### src/rtl/hazard_ctrl_pkg.sv
// Shared types and constants for the pipeline hazard sequencer.
package hazard_ctrl_pkg;

    localparam int unsigned REG_W = 5;
    localparam logic [REG_W-1:0] REG_ZERO = 5'd0;

    typedef enum logic {
        RUN      = 1'b0,
        MEM_WAIT = 1'b1
    } state_e;

endpackage

### src/rtl/hazard_ctrl_if.sv
// Hazard-detection inputs and pipeline-register controls between the core and the sequencer.
interface hazard_ctrl_if
    import hazard_ctrl_pkg::*;
#(
    parameter int unsigned CNT_W = 16
);
    logic             ID_EX_MemRead;
    logic [REG_W-1:0] ID_EX_RegisterRt;
    logic [REG_W-1:0] IF_ID_RegisterRs;
    logic [REG_W-1:0] IF_ID_RegisterRt;
    logic             IF_ID_UsesRt;
    logic             MEM_Branch_taken;
    logic             MEM_Jump;
    logic             dmem_req;
    logic             dmem_ready;

    logic             PC_Write;
    logic             PC_Sel_Target;
    logic             IF_ID_Write;
    logic             IF_Flush;
    logic             ID_Flush_lwstall;
    logic             ID_Flush_Branch;
    logic             EX_Flush;
    logic             Freeze;
    logic             mem_error;
    logic [CNT_W-1:0] stall_count;
    logic [CNT_W-1:0] flush_count;

    modport master (
        output ID_EX_MemRead, ID_EX_RegisterRt, IF_ID_RegisterRs, IF_ID_RegisterRt,
               IF_ID_UsesRt, MEM_Branch_taken, MEM_Jump, dmem_req, dmem_ready,
        input  PC_Write, PC_Sel_Target, IF_ID_Write, IF_Flush, ID_Flush_lwstall,
               ID_Flush_Branch, EX_Flush, Freeze, mem_error, stall_count, flush_count
    );

    modport slave (
        input  ID_EX_MemRead, ID_EX_RegisterRt, IF_ID_RegisterRs, IF_ID_RegisterRt,
               IF_ID_UsesRt, MEM_Branch_taken, MEM_Jump, dmem_req, dmem_ready,
        output PC_Write, PC_Sel_Target, IF_ID_Write, IF_Flush, ID_Flush_lwstall,
               ID_Flush_Branch, EX_Flush, Freeze, mem_error, stall_count, flush_count
    );
endinterface

### src/rtl/hazard_ctrl_sat_counter.sv
// Saturating event counter: holds at all-ones, cleared only by reset.
module sat_counter #(
    parameter int unsigned W = 16
) (
    input  logic         clk,
    input  logic         reset,
    input  logic         inc,
    output logic [W-1:0] count
);
    logic [W-1:0] count_q;

    always_ff @(posedge clk) begin
        if (reset) begin
            count_q <= '0;
        end else if (inc && (count_q != {W{1'b1}})) begin
            count_q <= count_q + W'(1);
        end
    end

    assign count = count_q;
endmodule

### src/rtl/hazard_ctrl.sv
// Stall/flush/freeze sequencer for the 5-stage pipeline with memory-wait timeout
// and saturating stall/flush performance counters.
module hazard_ctrl
    import hazard_ctrl_pkg::*;
#(
    parameter int unsigned CNT_W       = 16,
    parameter int unsigned MEM_TIMEOUT = 15
) (
    input logic          clk,
    input logic          reset,
    hazard_ctrl_if.slave hz
);
    localparam int unsigned WAIT_W = $clog2(MEM_TIMEOUT + 1);

    state_e            state_q, state_d;
    logic [WAIT_W-1:0] wait_q, wait_d;
    logic              mem_error_q, mem_error_d;
    logic              stall_inc, flush_inc;
    logic              lu, ch, mw;

    assign lu = hz.ID_EX_MemRead && (hz.ID_EX_RegisterRt != REG_ZERO) &&
                ((hz.ID_EX_RegisterRt == hz.IF_ID_RegisterRs) ||
                 (hz.IF_ID_UsesRt && (hz.ID_EX_RegisterRt == hz.IF_ID_RegisterRt)));
    assign ch = hz.MEM_Branch_taken || hz.MEM_Jump;
    assign mw = hz.dmem_req && !hz.dmem_ready;

    // Next-state and control decode; reset forces the pass-through defaults.
    always_comb begin
        hz.PC_Write         = 1'b1;
        hz.PC_Sel_Target    = 1'b0;
        hz.IF_ID_Write      = 1'b1;
        hz.IF_Flush         = 1'b0;
        hz.ID_Flush_lwstall = 1'b0;
        hz.ID_Flush_Branch  = 1'b0;
        hz.EX_Flush         = 1'b0;
        hz.Freeze           = 1'b0;
        state_d             = state_q;
        wait_d              = wait_q;
        mem_error_d         = mem_error_q;
        stall_inc           = 1'b0;
        flush_inc           = 1'b0;

        if (!reset) begin
            if ((state_q == MEM_WAIT) && !hz.dmem_ready) begin
                hz.Freeze      = 1'b1;
                hz.PC_Write    = 1'b0;
                hz.IF_ID_Write = 1'b0;
                stall_inc      = 1'b1;
                // Abandon the access after the timeout window; Freeze drops next cycle.
                if (wait_q == WAIT_W'(MEM_TIMEOUT)) begin
                    mem_error_d = 1'b1;
                    state_d     = RUN;
                end else begin
                    wait_d = wait_q + WAIT_W'(1);
                end
            end else begin
                state_d = RUN;
                if (mw) begin
                    hz.Freeze      = 1'b1;
                    hz.PC_Write    = 1'b0;
                    hz.IF_ID_Write = 1'b0;
                    state_d        = MEM_WAIT;
                    wait_d         = WAIT_W'(1);
                    stall_inc      = 1'b1;
                end else if (ch) begin
                    hz.PC_Sel_Target   = 1'b1;
                    hz.IF_Flush        = 1'b1;
                    hz.ID_Flush_Branch = 1'b1;
                    hz.EX_Flush        = 1'b1;
                    flush_inc          = 1'b1;
                end else if (lu) begin
                    hz.PC_Write         = 1'b0;
                    hz.IF_ID_Write      = 1'b0;
                    hz.ID_Flush_lwstall = 1'b1;
                    stall_inc           = 1'b1;
                end
            end
        end
    end

    always_ff @(posedge clk) begin
        if (reset) begin
            state_q     <= RUN;
            wait_q      <= '0;
            mem_error_q <= 1'b0;
        end else begin
            state_q     <= state_d;
            wait_q      <= wait_d;
            mem_error_q <= mem_error_d;
        end
    end

    assign hz.mem_error = mem_error_q;

    sat_counter #(.W(CNT_W)) u_stall_cnt (
        .clk   (clk),
        .reset (reset),
        .inc   (stall_inc),
        .count (hz.stall_count)
    );

    sat_counter #(.W(CNT_W)) u_flush_cnt (
        .clk   (clk),
        .reset (reset),
        .inc   (flush_inc),
        .count (hz.flush_count)
    );
endmodule

### src/flat_wrapper.sv
// flat-port wrapper written by rule: the top's interface ports become plain ports
module hazard_ctrl_flat import hazard_ctrl_pkg::*;
#(
    parameter int unsigned CNT_W       = 16,
    parameter int unsigned MEM_TIMEOUT = 15
)
  (clk, reset, hz_ID_EX_MemRead, hz_ID_EX_RegisterRt, hz_IF_ID_RegisterRs, hz_IF_ID_RegisterRt, hz_IF_ID_UsesRt, hz_MEM_Branch_taken, hz_MEM_Jump, hz_dmem_req, hz_dmem_ready, hz_PC_Write, hz_PC_Sel_Target, hz_IF_ID_Write, hz_IF_Flush, hz_ID_Flush_lwstall, hz_ID_Flush_Branch, hz_EX_Flush, hz_Freeze, hz_mem_error, hz_stall_count, hz_flush_count);
  hazard_ctrl_if #(.CNT_W(CNT_W)) hz_i ();
  input logic clk;
  input logic reset;
  input wire logic [$bits(hz_i.ID_EX_MemRead)-1:0] hz_ID_EX_MemRead;
  input wire logic [$bits(hz_i.ID_EX_RegisterRt)-1:0] hz_ID_EX_RegisterRt;
  input wire logic [$bits(hz_i.IF_ID_RegisterRs)-1:0] hz_IF_ID_RegisterRs;
  input wire logic [$bits(hz_i.IF_ID_RegisterRt)-1:0] hz_IF_ID_RegisterRt;
  input wire logic [$bits(hz_i.IF_ID_UsesRt)-1:0] hz_IF_ID_UsesRt;
  input wire logic [$bits(hz_i.MEM_Branch_taken)-1:0] hz_MEM_Branch_taken;
  input wire logic [$bits(hz_i.MEM_Jump)-1:0] hz_MEM_Jump;
  input wire logic [$bits(hz_i.dmem_req)-1:0] hz_dmem_req;
  input wire logic [$bits(hz_i.dmem_ready)-1:0] hz_dmem_ready;
  output wire logic [$bits(hz_i.PC_Write)-1:0] hz_PC_Write;
  output wire logic [$bits(hz_i.PC_Sel_Target)-1:0] hz_PC_Sel_Target;
  output wire logic [$bits(hz_i.IF_ID_Write)-1:0] hz_IF_ID_Write;
  output wire logic [$bits(hz_i.IF_Flush)-1:0] hz_IF_Flush;
  output wire logic [$bits(hz_i.ID_Flush_lwstall)-1:0] hz_ID_Flush_lwstall;
  output wire logic [$bits(hz_i.ID_Flush_Branch)-1:0] hz_ID_Flush_Branch;
  output wire logic [$bits(hz_i.EX_Flush)-1:0] hz_EX_Flush;
  output wire logic [$bits(hz_i.Freeze)-1:0] hz_Freeze;
  output wire logic [$bits(hz_i.mem_error)-1:0] hz_mem_error;
  output wire logic [$bits(hz_i.stall_count)-1:0] hz_stall_count;
  output wire logic [$bits(hz_i.flush_count)-1:0] hz_flush_count;
  assign hz_i.ID_EX_MemRead = hz_ID_EX_MemRead;
  assign hz_i.ID_EX_RegisterRt = hz_ID_EX_RegisterRt;
  assign hz_i.IF_ID_RegisterRs = hz_IF_ID_RegisterRs;
  assign hz_i.IF_ID_RegisterRt = hz_IF_ID_RegisterRt;
  assign hz_i.IF_ID_UsesRt = hz_IF_ID_UsesRt;
  assign hz_i.MEM_Branch_taken = hz_MEM_Branch_taken;
  assign hz_i.MEM_Jump = hz_MEM_Jump;
  assign hz_i.dmem_req = hz_dmem_req;
  assign hz_i.dmem_ready = hz_dmem_ready;
  assign hz_PC_Write = hz_i.PC_Write;
  assign hz_PC_Sel_Target = hz_i.PC_Sel_Target;
  assign hz_IF_ID_Write = hz_i.IF_ID_Write;
  assign hz_IF_Flush = hz_i.IF_Flush;
  assign hz_ID_Flush_lwstall = hz_i.ID_Flush_lwstall;
  assign hz_ID_Flush_Branch = hz_i.ID_Flush_Branch;
  assign hz_EX_Flush = hz_i.EX_Flush;
  assign hz_Freeze = hz_i.Freeze;
  assign hz_mem_error = hz_i.mem_error;
  assign hz_stall_count = hz_i.stall_count;
  assign hz_flush_count = hz_i.flush_count;
  hazard_ctrl #(.CNT_W(CNT_W), .MEM_TIMEOUT(MEM_TIMEOUT)) u_core (.clk(clk), .reset(reset), .hz(hz_i));
endmodule
### config.mk
export PLATFORM = ihp-sg13g2
export DESIGN_NAME = hazard_ctrl_flat
export DESIGN_NICKNAME = d
export VERILOG_FILES = /design/src/rtl/hazard_ctrl_pkg.sv /design/src/rtl/hazard_ctrl_if.sv /design/src/rtl/hazard_ctrl_sat_counter.sv /design/src/rtl/hazard_ctrl.sv /design/src/flat_wrapper.sv
export SDC_FILE = /design/constraint.sdc
export NUM_CORES = 1
export LEC_CHECK = 0
export ABC_AREA = 1
export BUFFER_PORTS_ARGS = -buffer_cell sg13g2_buf_2
export CAP_MARGIN = 20
export CORE_MARGIN = 20
export CORE_UTILIZATION = 27
export CTS_CLUSTER_DIAMETER = 40
export DETAILED_ROUTE_END_ITERATION = 8
export GPL_TIMING_DRIVEN = 0
export MAX_ROUTING_LAYER = Metal4
export PLACE_DENSITY = 0.5
export SLEW_MARGIN = 10
export SYNTH_ARGS = -nofsm -noshare
export SYNTH_HDL_FRONTEND = slang
export SYNTH_SLANG_ARGS = --single-unit
### constraint.sdc
create_clock -name clk -period 2.45 [get_ports clk]
set_clock_uncertainty 0.2 [all_clocks]
set_input_delay 0.1225 -clock clk [delete_from_list [all_inputs] [get_ports clk]]
set_output_delay 0.1225 -clock clk [all_outputs]
set_load 0.05 [all_outputs]
==> run summary, run 1 <==
Status -> finished clean
Max-fanout violation count -> 0
Post-DP HPWL -> 7170 um
Worst-Margin Slew -> 395 ps
Final Setup Violations -> 0
CTS Root Cell -> buf_4
Required @ worst endpoint -> 2360 ps
First-pass GRT wire length -> 14,400 um
Finished Cell Area -> 5250 um^2
Metal4 WL post-DR -> 93 um
Cts repair resizes -> 0
Compound-Gate Fraction of Synth Area -> 10.9%
Layout Nets -> 438
Metal3 WL post-DR -> 3760 um
Cell family with most CP delay -> simple AND/OR/NAND/NOR gates
Avg Cell Area, Syn -> 14.2 um^2
Die height -> 164 um
Multiplexer share of the synthesized area -> 0%
Most frequent cells in the layout -> 65 x buf_2, 42 x nand2_1, 38 x inv_1, 38 x dfrbpq_1, 38 x tiehi
Clk sink count -> 38
Startpoint types -> flip-flop
Starting Density -> 28.5%
Cell area after synthesis -> 4130 um^2
Final core utilization -> 36.3%
Largest family of logic cells by synthesized area -> simple AND/OR/NAND/NOR gates
Grt ovf -> 0
Die area -> 26,800 um^2
DRC Markers -> 0
Post-CTS setup buffers -> 0
GRT Total Usage -> 6.75%
DR vias/cell -> 5.01
Initial DRC count -> 104
Reg area -> 1860 um^2
Drt wl/cell -> 21.4 um
Sum Neg Setup Slack -> 0 ps
# rows -> 31
CTS clk-pin slew, worst paths -> 40 ps
Layout overhead on the synthesized area -> 27.1%
Final hold viol count -> 0
Min Tclk post-route -> 2160 ps
Hold Crit Class -> in2reg
Slew Limit Fails -> 0
Most common cell after layout, fill and taps aside -> buf_2
Largest vdd supply drop -> 4.04 mV
RePlAce Congestion -> 0.601
Metal2 wire length -> 5040 um
ANT cells -> 0
Buffers on Ports -> 63
Worst-path fanout max -> 8
Ratio of cells with drive above 1 in the final layout -> 21.9%
CP cell instances -> inv_16 > nor3_2 > nand4_1 > nor3_2 > nand3_1 > nor3_2 > nand3_1 > buf_4 > buf_16 > buf_1 > nand3_1 > nand2_1 > nor2_1
P per Cell Area -> 242 nW/um^2
Buf/Inv on CP -> 4
Slowest-stage cell, CP -> dfrbpq_1
Maximum buffer depth of the clock tree -> 2
Final WS setup -> 292 ps
Synthesis Warnings -> 1
CP Capture Type -> flip-flop
CP peak stage delay -> 310 ps
Die width -> 164 um
Area leader, netlist -> dfrbpq_1
DR vias -> 2,079
Simple-Gate Fraction of Synth Area -> 28.2%
Number of antenna violations at the first check in global routing -> 0
Cells after synthesis -> 290
Relative slew slack -> 84.2%
CTS Buf Count -> 9
Multi-input gate area -> 1850 um^2
Vias in the first global route -> 2,242
Xor/xnor share of the synthesized area -> 5.63%
Ranking of synthesized cells by area -> dfrbpq_1 45%, nand2_1 7.4%, nand3_1 6.6%
RSZ-0062 raised after global routing -> no
Fillcell total -> 974
Later-pin clock latency in the skew report -> 230 ps
N_taps -> 0
Antenna viol nets, final -> 0
Register area share after synthesis -> 45.1%
Placeable Area -> 14,500 um^2
Fin crit share -> 88.1%
WP data arrival -> 2070 ps
# IOs -> 64
CTS H-Tree Depth -> 3
Top cell type's share of synthesized area -> 45.1%
Max frequency -> 463 MHz
Largest net degree at the start of global routing -> 9
Distinct cells, synth -> 28
Routed wire length -> 8890 um
CTS tree -> built
Max Cap Violations -> 0
Place WS -> 275 ps
Router iterations before antenna repair -> 4
Seq cells post-synth -> 38
Placed Area -> 5040 um^2
Critical Setup Path Class -> reg2reg
Leak -> 590 nW
## cells in the mapped netlist
master	n
nand2_2	3
buf_2	2
a221oi_1	3
nand2b_1	6
xnor2_1	14
buf_4	4
inv_1	36
nor3_1	5
buf_1	7
nor4_2	1
inv_16	1
dfrbpq_1	38
nor2_1	30
nor2b_1	6
nand2_1	42
a22oi_1	1
tiehi	1
o21ai_1	13
nor3_2	4
and2_1	2
a21oi_1	29
buf_16	1
inv_2	1
nand4_1	6
nor2b_2	1
a21oi_2	1
nand3_1	30
xor2_1	2
## metrics by stage
| stage | power, mW | std cells | hold slack (ps) |
|---|---|---|---|
| after floorplan | 0.947 | 327 | 60.3 |
| after global placement | 0.987 | 390 | 84.9 |
| after detailed placement | 0.992 | 400 | 85.9 |
| after CTS | 1.29 | 415 | 58.6 |
| after global routing | 1.32 | 415 | 85.7 |
| final | 1.27 | 415 | 65.7 |
## worst paths after layout
check,startpoint,to,slack [ps],cells past startpoint
max,u_core.u_stall_cnt.count[2]$_SDFFE_PP0P_,u_core.u_stall_cnt.count[2]$_SDFFE_PP0P_,290,13
min,hz_dmem_req,u_core.wait_q[2]$_SDFFE_PP0P_,70,5
max reg2reg,u_core.u_stall_cnt.count[2]$_SDFFE_PP0P_,u_core.u_stall_cnt.count[2]$_SDFFE_PP0P_,290,13
min reg2reg,u_core.wait_q[2]$_SDFFE_PP0P_,u_core.wait_q[2]$_SDFFE_PP0P_,110,2
## final cells by class
class / count / area share [%]
Sequential cell: 38 / 35.5
Multi-Input combinational cell: 199 / 35.2
Timing Repair Buffer: 77 / 13.5
Tie cell: 38 / 5.26
Inverter: 38 / 4.53
Buffer: 14 / 3.29
Clock buffer: 9 / 2.49
Clock inverter: 2 / 0.208
## what timing repair did
| action | in CTS | in global routing |
|---|---|---|
| setup endpoints to repair | 0 | 0 |
| endpoints found under the hold margin | 6 | 0 |
| hold buffers | 4 | 0 |
## kinds of logic (layout without fill, tap and decap cells)
family / Yosys count / in the layout
compound gates: 47 / 47
buf+inv: 52 / 140
flops: 38 / 38
other cells: 1 / 38
simple gates: 136 / 136
xor+xnor: 16 / 16
## where the power goes
group | switching [mW] | internal, mW | total (mW)
logic | 0.0799 | 0.0434 | 0.123
clock network | 0.150 | 0.137 | 0.288
registers | 0.00750 | 0.851 | 0.858
## layer usage
metal   up-vias  global-route usage (%)  part of all wire (%)
Metal1     1189                       -                     -
Metal2      869                    12.4                    57
Metal3       21                    7.58                    42
Metal4        0                       0                   1.0
Metal5        -                       -                     0
## worst min-delay path, stage by stage
cell	delay, ps
buf_2	60
nand3_1	60
nand2_1	90
a21oi_1	90
nor3_1	40
## sequential cells by signal, indices dropped and copies added, names as in the netlist
| name | cells |
|---|---|
| u_core.hz.mem_error | 1 |
| u_core.state_q | 1 |
| u_core.u_flush_cnt.count | 16 |
| u_core.u_stall_cnt.count | 16 |
| u_core.wait_q | 4 |
No activity file was read; power rests on OpenSTA's default activity.
==> inputs of run 2 (changes only) <==
clock period = 2 ns   (was 2.45 ns; I/O delays follow)
==> run 2 against run 1 <==
Net effect:
- via count is 4.3% higher
- clock power grew 23%
- count of clock-buffer cells in the layout unchanged
- critical path depth unchanged
- largest power group unchanged
- largest cell class unchanged
- die area is the same
- first-iteration DRC count down 3.8%
- non-clock buffer count up 21
==> run summary, run 2 (synthesis results as in run 1) <==
Status -> finished clean
Router iterations before antenna repair -> 4 (unchanged)
CTS Buf Count -> 9 (unchanged)
Worst Setup SP -> u_core.u_stall_cnt.count[2]$_SDFFE_PP0P_
DR top layer -> Metal4
Leak -> 576 nW (-2.3%)
Max Cap Violations -> 0 (unchanged)
Drt wl/cell -> 21.1 um (-1.3%)
Startpoint types -> flip-flop
DR vias -> 2,168 (+4.3%)
Worst-Margin Slew -> 351 ps (-44.3 ps)
CP peak stage delay -> 250 ps (-60 ps)
Final Setup Violations -> 0 (unchanged)
Slew Limit Fails -> 0 (unchanged)
# IOs -> 64 (unchanged)
Grt ovf -> 0 (unchanged)
Antenna viol nets, final -> 0 (unchanged)
Ratio of cells with drive above 1 in the final layout -> 23.4% (+1.5 points)
DRC Markers -> 0 (unchanged)
Final core utilization -> 37.9% (+1.6 points)
CTS clk-pin slew, worst paths -> 40 ps (about the same)
Hold_sp -> hz_dmem_req
GRT Total Usage -> 6.88% (+0.13 points)
Max frequency -> 539 MHz (+16%)
Min Tclk post-route -> 1860 ps (-301 ps)
Layout Nets -> 459 (+4.8%)
Fin crit share -> 92.8% (+4.8 points)
Relative slew slack -> 86.0% (+1.8 points)
Final hold slack -> 38.9 ps (-26.9 ps)
Later-pin clock latency in the skew report -> 230 ps (about the same)
Clk sink count -> 38 (unchanged)
P per Cell Area -> 285 nW/um^2 (+18%)
Required @ worst endpoint -> 1910 ps (-450 ps)
Die area -> 26,800 um^2 (unchanged)
CTS Root Cell -> buf_4
Vias in the first global route -> 2,304 (+2.8%)
Worst-path fanout max -> 8 (unchanged)
Placeable Area -> 14,500 um^2 (unchanged)
CP cell instances -> inv_16 > nor3_2 > nand4_1 > nor3_2 > nand3_1 > nor3_2 > nand3_1 > buf_8 > buf_16 > buf_16 > nand3_1 > nand2_1 > nor2_1
RSZ-0062 raised after global routing -> yes
CTS H-Tree Depth -> 3 (unchanged)
Layout overhead on the synthesized area -> 32.8%
Largest vdd supply drop -> 5.03 mV (+24%)
Buffers on Ports -> 63 (unchanged)
First-pass GRT wire length -> 14,800 um (+2.1%)
Cell family with most CP delay -> simple AND/OR/NAND/NOR gates
Fillcell total -> 973 (-0.10%)
Die height -> 164 um (unchanged)
Starting Density -> 28.5% (unchanged)
Metal4 WL post-DR -> 78 um (-16%)
Maximum buffer depth of the clock tree -> 2 (unchanged)
Sum Neg Setup Slack -> 0 ps (unchanged)
Placed Instances -> 400 (unchanged)
Buf/Inv on CP -> 4 (unchanged)
WP data arrival -> 1770 ps (-300 ps)
Routed wire length -> 9220 um (+3.6%)
Most frequent cells in the layout -> 68 x buf_2, 41 x nand2_1, 38 x inv_1, 38 x tiehi, 34 x dfrbpq_1
Finished Layout Cells -> 436 (+5.1%)
Reg2reg start -> u_core.u_stall_cnt.count[2]$_SDFFE_PP0P_
Hold Crit Class -> in2reg
N_taps -> 0 (unchanged)
# rows -> 31 (unchanged)
Largest net degree at the start of global routing -> 9 (unchanged)
Initial DRC count -> 100 (-3.8%)
Post-DP HPWL -> 7170 um (unchanged)
Metal2 wire length -> 5290 um (+5.0%)
RePlAce Congestion -> 0.601 (unchanged)
Final hold viol count -> 0 (unchanged)
Slowest-stage cell, CP -> dfrbpq_2
CTS tree -> built
DR vias/cell -> 4.97 (-0.74%)
Max-fanout violation count -> 0 (unchanged)
ANT cells -> 0 (unchanged)
Most common cell after layout, fill and taps aside -> buf_2
CP Capture Type -> flip-flop
Die width -> 164 um (unchanged)
Metal3 WL post-DR -> 3850 um (+2.4%)
Critical Setup Path Class -> reg2reg
Number of antenna violations at the first check in global routing -> 0 (unchanged)
==> run 2: worst register-to-register path, stage delays in order (launching register included) <==
cell and delay, ps:
dfrbpq_2 250, inv_16 40, nor3_2 110, nand4_1 170, nor3_2 120, nand3_1 150, nor3_2 150, nand3_1 140
buf_8 120, buf_16 70, buf_16 70, nand3_1 40, nand2_1 60, nor2_1 60
==> run 2: report_power, final <==
group,internal [mW],switching [mW],total [mW]
clock,0.168,0.184,0.353
combinational,0.0564,0.0996,0.156
sequential,1.04,0.00870,1.05
total,1.27,0.293,1.56
==> run 2: timing repair <==
| item | 4_1_cts | 5_1_grt |
|---|---|---|
| endpoints found under the hold margin | 6 | 0 |
| setup buffers | 8 | 12 |
| hold buffers | 5 | 0 |
| endpoints found under the setup margin | 20 | 28 |
| pin swaps | 7 | 11 |
| resized for setup | 3 | 11 |
==> run 2: final timing paths <==
kind	end	slack [ps]	depth (start not counted)
hold / removal	u_core.wait_q[2]$_SDFFE_PP0P_	40	5
hold reg to reg	u_core.wait_q[2]$_SDFFE_PP0P_	110	2
setup reg to reg	u_core.u_stall_cnt.count[1]$_SDFFE_PP0P_	140	13
setup / recovery	u_core.u_stall_cnt.count[1]$_SDFFE_PP0P_	140	13
==> run 2: metrics by stage <==
step           cell area [um^2]  power [mW]  worst slack [ps]
3_3_place_gp               4970        1.21              28.5
6_report                   5480        1.56               143
5_1_grt                    5480        1.63             -8.18
4_1_cts                    5330        1.58              2.70
3_5_place_dp               5040        1.21              -175
2_1_floorplan              4390        1.16              91.7
==> run 2: metal layers <==
layer	up-vias	GRT usage, %
Metal5	-	-
Metal4	0	0
Metal3	21	7.69
Metal2	917	12.7
Metal1	1230	-
==> run 2: final cells by class <==
| type | count | area (um^2) | area share (%) |
|---|---|---|---|
| clock inverter | 2 | 10.9 | 0.199 |
| clock buffer | 9 | 131 | 2.38 |
| timing repair buffer | 98 | 914 | 16.7 |
| tie | 38 | 276 | 5.03 |
| inverter | 38 | 238 | 4.34 |
| multi-input combinational | 199 | 1860 | 33.9 |
| buffer | 14 | 181 | 3.31 |
| sequential | 38 | 1870 | 34.1 |
==> inputs of run 3 (changes only) <==
CORE_MARGIN = default   (was 20)
==> run 3 against run 2 <==
Net effect:
- critical path depth rose by 7
- die area fell by 6.0%
- highest routed layer unchanged
- largest cell class is now multi-input gates
- first-iteration DRC count fell by 15%
- routed wire length fell by 2.9%
- final area rose by 2.1%
- sequential power barely moved
- cell count rose by 2.8%
- sequential share of layout area fell by 0.73 points
- critical path type unchanged
- fmax fell by 4.7%
- global-route usage fell by 0.24 points
==> run summary, run 3 (synthesis results as in run 1) <==
Status -> finished clean
Final hold viol count -> 0 (unchanged)
Startpoint types -> flip-flop
Reg area -> 1870 um^2 (about the same)
Most common cell after layout, fill and taps aside -> buf_2
Post-DP HPWL -> 6900 um (-3.8%)
Placed Area -> 5040 um^2 (unchanged)
Hold Crit Class -> in2reg
Later-pin clock latency in the skew report -> 230 ps (about the same)
R2R setup slack -> 50 ps (-90 ps)
CP Capture Type -> flip-flop
CTS Root Cell -> buf_4
Metal2 wire length -> 5200 um (-1.8%)
RSZ-0062 raised after global routing -> yes
Finished Layout Cells -> 448 (+2.8%)
Number of antenna violations at the first check in global routing -> 0 (unchanged)
Die area -> 25,200 um^2 (-6.0%)
Sw power -> 288 uW (-1.4%)
Critical Setup Path Class -> reg2reg
# rows -> 32 (+3.2%)
N_taps -> 0 (unchanged)
DR top layer -> Metal4
Fillcell total -> 1,003 (+3.1%)
DR vias/cell -> 4.99 (+0.33%)
Clock group share of total power -> 22.3% (-0.3 points)
Layout Nets -> 471 (+2.6%)
First-pass GRT wire length -> 13,600 um (-7.6%)
Drt wl/cell -> 20.0 um (-5.5%)
Comb pwr share -> 10.1% (about the same)
Required @ worst endpoint -> 1910 ps (about the same)
Metal4 WL post-DR -> 86 um (+10%)
Grt ovf -> 0 (unchanged)
Die height -> 159 um (-3.1%)
Largest vdd supply drop -> 3.14 mV (-38%)
WP data arrival -> 1860 ps (+90 ps)
Clk sink count -> 38 (unchanged)
Flop pwr share -> 67.6% (+0.2 points)
Layout overhead on the synthesized area -> 35.6%
DRC Markers -> 0 (unchanged)
Worst-path fanout max -> 3 (-5)
Maximum buffer depth of the clock tree -> 2 (unchanged)
Placeable Area -> 14,900 um^2 (+2.8%)
Leak -> 596 nW (+3.4%)
Largest net degree at the start of global routing -> 9 (unchanged)
Multi-input gate area -> 1880 um^2 (+0.88%)
RePlAce Congestion -> 0.583 (-3.0%)
Buffers on Ports -> 63 (unchanged)
Initial DRC count -> 85 (-15%)
Final hold slack -> 76.6 ps (+37.8 ps)
Max-fanout violation count -> 0 (unchanged)
Min Tclk post-route -> 1950 ps (+90.6 ps)
Max frequency -> 513 MHz (-4.7%)
Relative slew slack -> 91.6% (+5.6 points)
Starting Density -> 27.8% (-0.78 points)
ANT cells -> 0 (unchanged)
Max Cap Violations -> 0 (unchanged)
Placed Instances -> 400 (unchanged)
# IOs -> 64 (unchanged)
CTS tree -> built
Antenna viol nets, final -> 0 (unchanged)
CTS clk-pin slew, worst paths -> 40 ps (about the same)
Finished Cell Area -> 5590 um^2 (+2.1%)
Router iterations before antenna repair -> 4 (unchanged)
Switch share -> 18.5% (-0.23 points)
Final Setup Violations -> 0 (unchanged)
Ratio of cells with drive above 1 in the final layout -> 23.7% (+0.27 points)
CTS H-Tree Depth -> 3 (unchanged)
Worst-Margin Slew -> 212 ps (-139 ps)
Vias in the first global route -> 2,243 (-2.6%)
P per Cell Area -> 278 nW/um^2 (-2.3%)
CTS Buf Count -> 9 (unchanged)
Most frequent cells in the layout -> 69 x buf_2, 43 x buf_1, 40 x nand2_1, 38 x tiehi, 37 x inv_1
Int Pwr -> 1.27 mW (about the same)
DR vias -> 2,235 (+3.1%)
GRT Total Usage -> 6.63% (-0.24 points)
Metal3 WL post-DR -> 3660 um (-4.8%)
Die width -> 159 um (-3.1%)
Routed wire length -> 8950 um (-2.9%)
Fin crit share -> 97.4% (+4.5 points)
Slew Limit Fails -> 0 (unchanged)
## run 3: metal layers
| metal | global-route usage, % | vias to the layer above |
|---|---|---|
| Metal1 | - | 1249 |
| Metal2 | 12.6 | 961 |
| Metal3 | 7.18 | 25 |
| Metal4 | 0 | 0 |
| Metal5 | - | - |
## run 3: metrics by stage
| stage | setup WS, ps | utilization [%] | setup TNS [ps] | power [mW] |
|---|---|---|---|---|
| 5_1_grt | -68.2 | 37.6 | -112 | 1.62 |
| 4_1_cts | 27.0 | 36.4 | 0 | 1.57 |
| 6_report | 52.4 | 37.6 | 0 | 1.56 |
| 3_5_place_dp | -175 | 33.9 | -2030 | 1.21 |
| 2_1_floorplan | 91.7 | - | 0 | 1.16 |
| 3_3_place_gp | 22.4 | 33.4 | 0 | 1.21 |
## run 3: critical path, stage by stage (launching register included)
cell,delay [ps]
dfrbpq_2,250
inv_16,40
nor3_2,100
nand4_1,150
buf_1,110
buf_1,70
buf_1,60
buf_1,60
buf_1,70
buf_1,70
buf_1,70
buf_1,60
buf_1,60
buf_1,60
buf_1,70
inv_2,40
nand2_2,50
nor2_2,100
nand2_2,60
nand2_1,40
a21oi_1,40
## run 3: final timing paths
kind,depth (start not counted),to,startpoint
hold reg to reg,2,u_core.u_stall_cnt.count[6]$_SDFFE_PP0P_,u_core.u_stall_cnt.count[6]$_SDFFE_PP0P_
setup / recovery,20,u_core.u_stall_cnt.count[7]$_SDFFE_PP0P_,u_core.u_stall_cnt.count[2]$_SDFFE_PP0P_
setup reg to reg,20,u_core.u_stall_cnt.count[7]$_SDFFE_PP0P_,u_core.u_stall_cnt.count[2]$_SDFFE_PP0P_
hold / removal,6,u_core.wait_q[2]$_SDFFE_PP0P_,hz_dmem_ready
## run 3: cell type report
cell class,count,area share [%]
multi-input cells,199,33.5
clock buffers,9,2.34
inverters,38,4.28
flip-flops and latches,38,33.4
clock inverters,2,0.195
plain buffers,14,3.24
tie cells,38,4.93
repair buffers,110,18.1
## run 3: power groups by stage
| stage | registers [mW] | logic (mW) | clock network (mW) |
|---|---|---|---|
| 6_report | 1.05 | 0.158 | 0.348 |
| 3_3_place_gp | 1.06 | 0.144 | 0 |
| 5_1_grt | 1.05 | 0.174 | 0.392 |
| 4_1_cts | 1.05 | 0.155 | 0.366 |
| 2_1_floorplan | 1.08 | 0.0801 | 0 |
| 3_5_place_dp | 1.06 | 0.149 | 0 |
## run 3: timing repair
action,CTS,global route
cloned,0,0
setup buffers,18,14
pin swaps,7,13
hold endpoints to repair,8,0
gates resized for setup,5,13
hold buffers,6,0
endpoints found under the setup margin,22,29
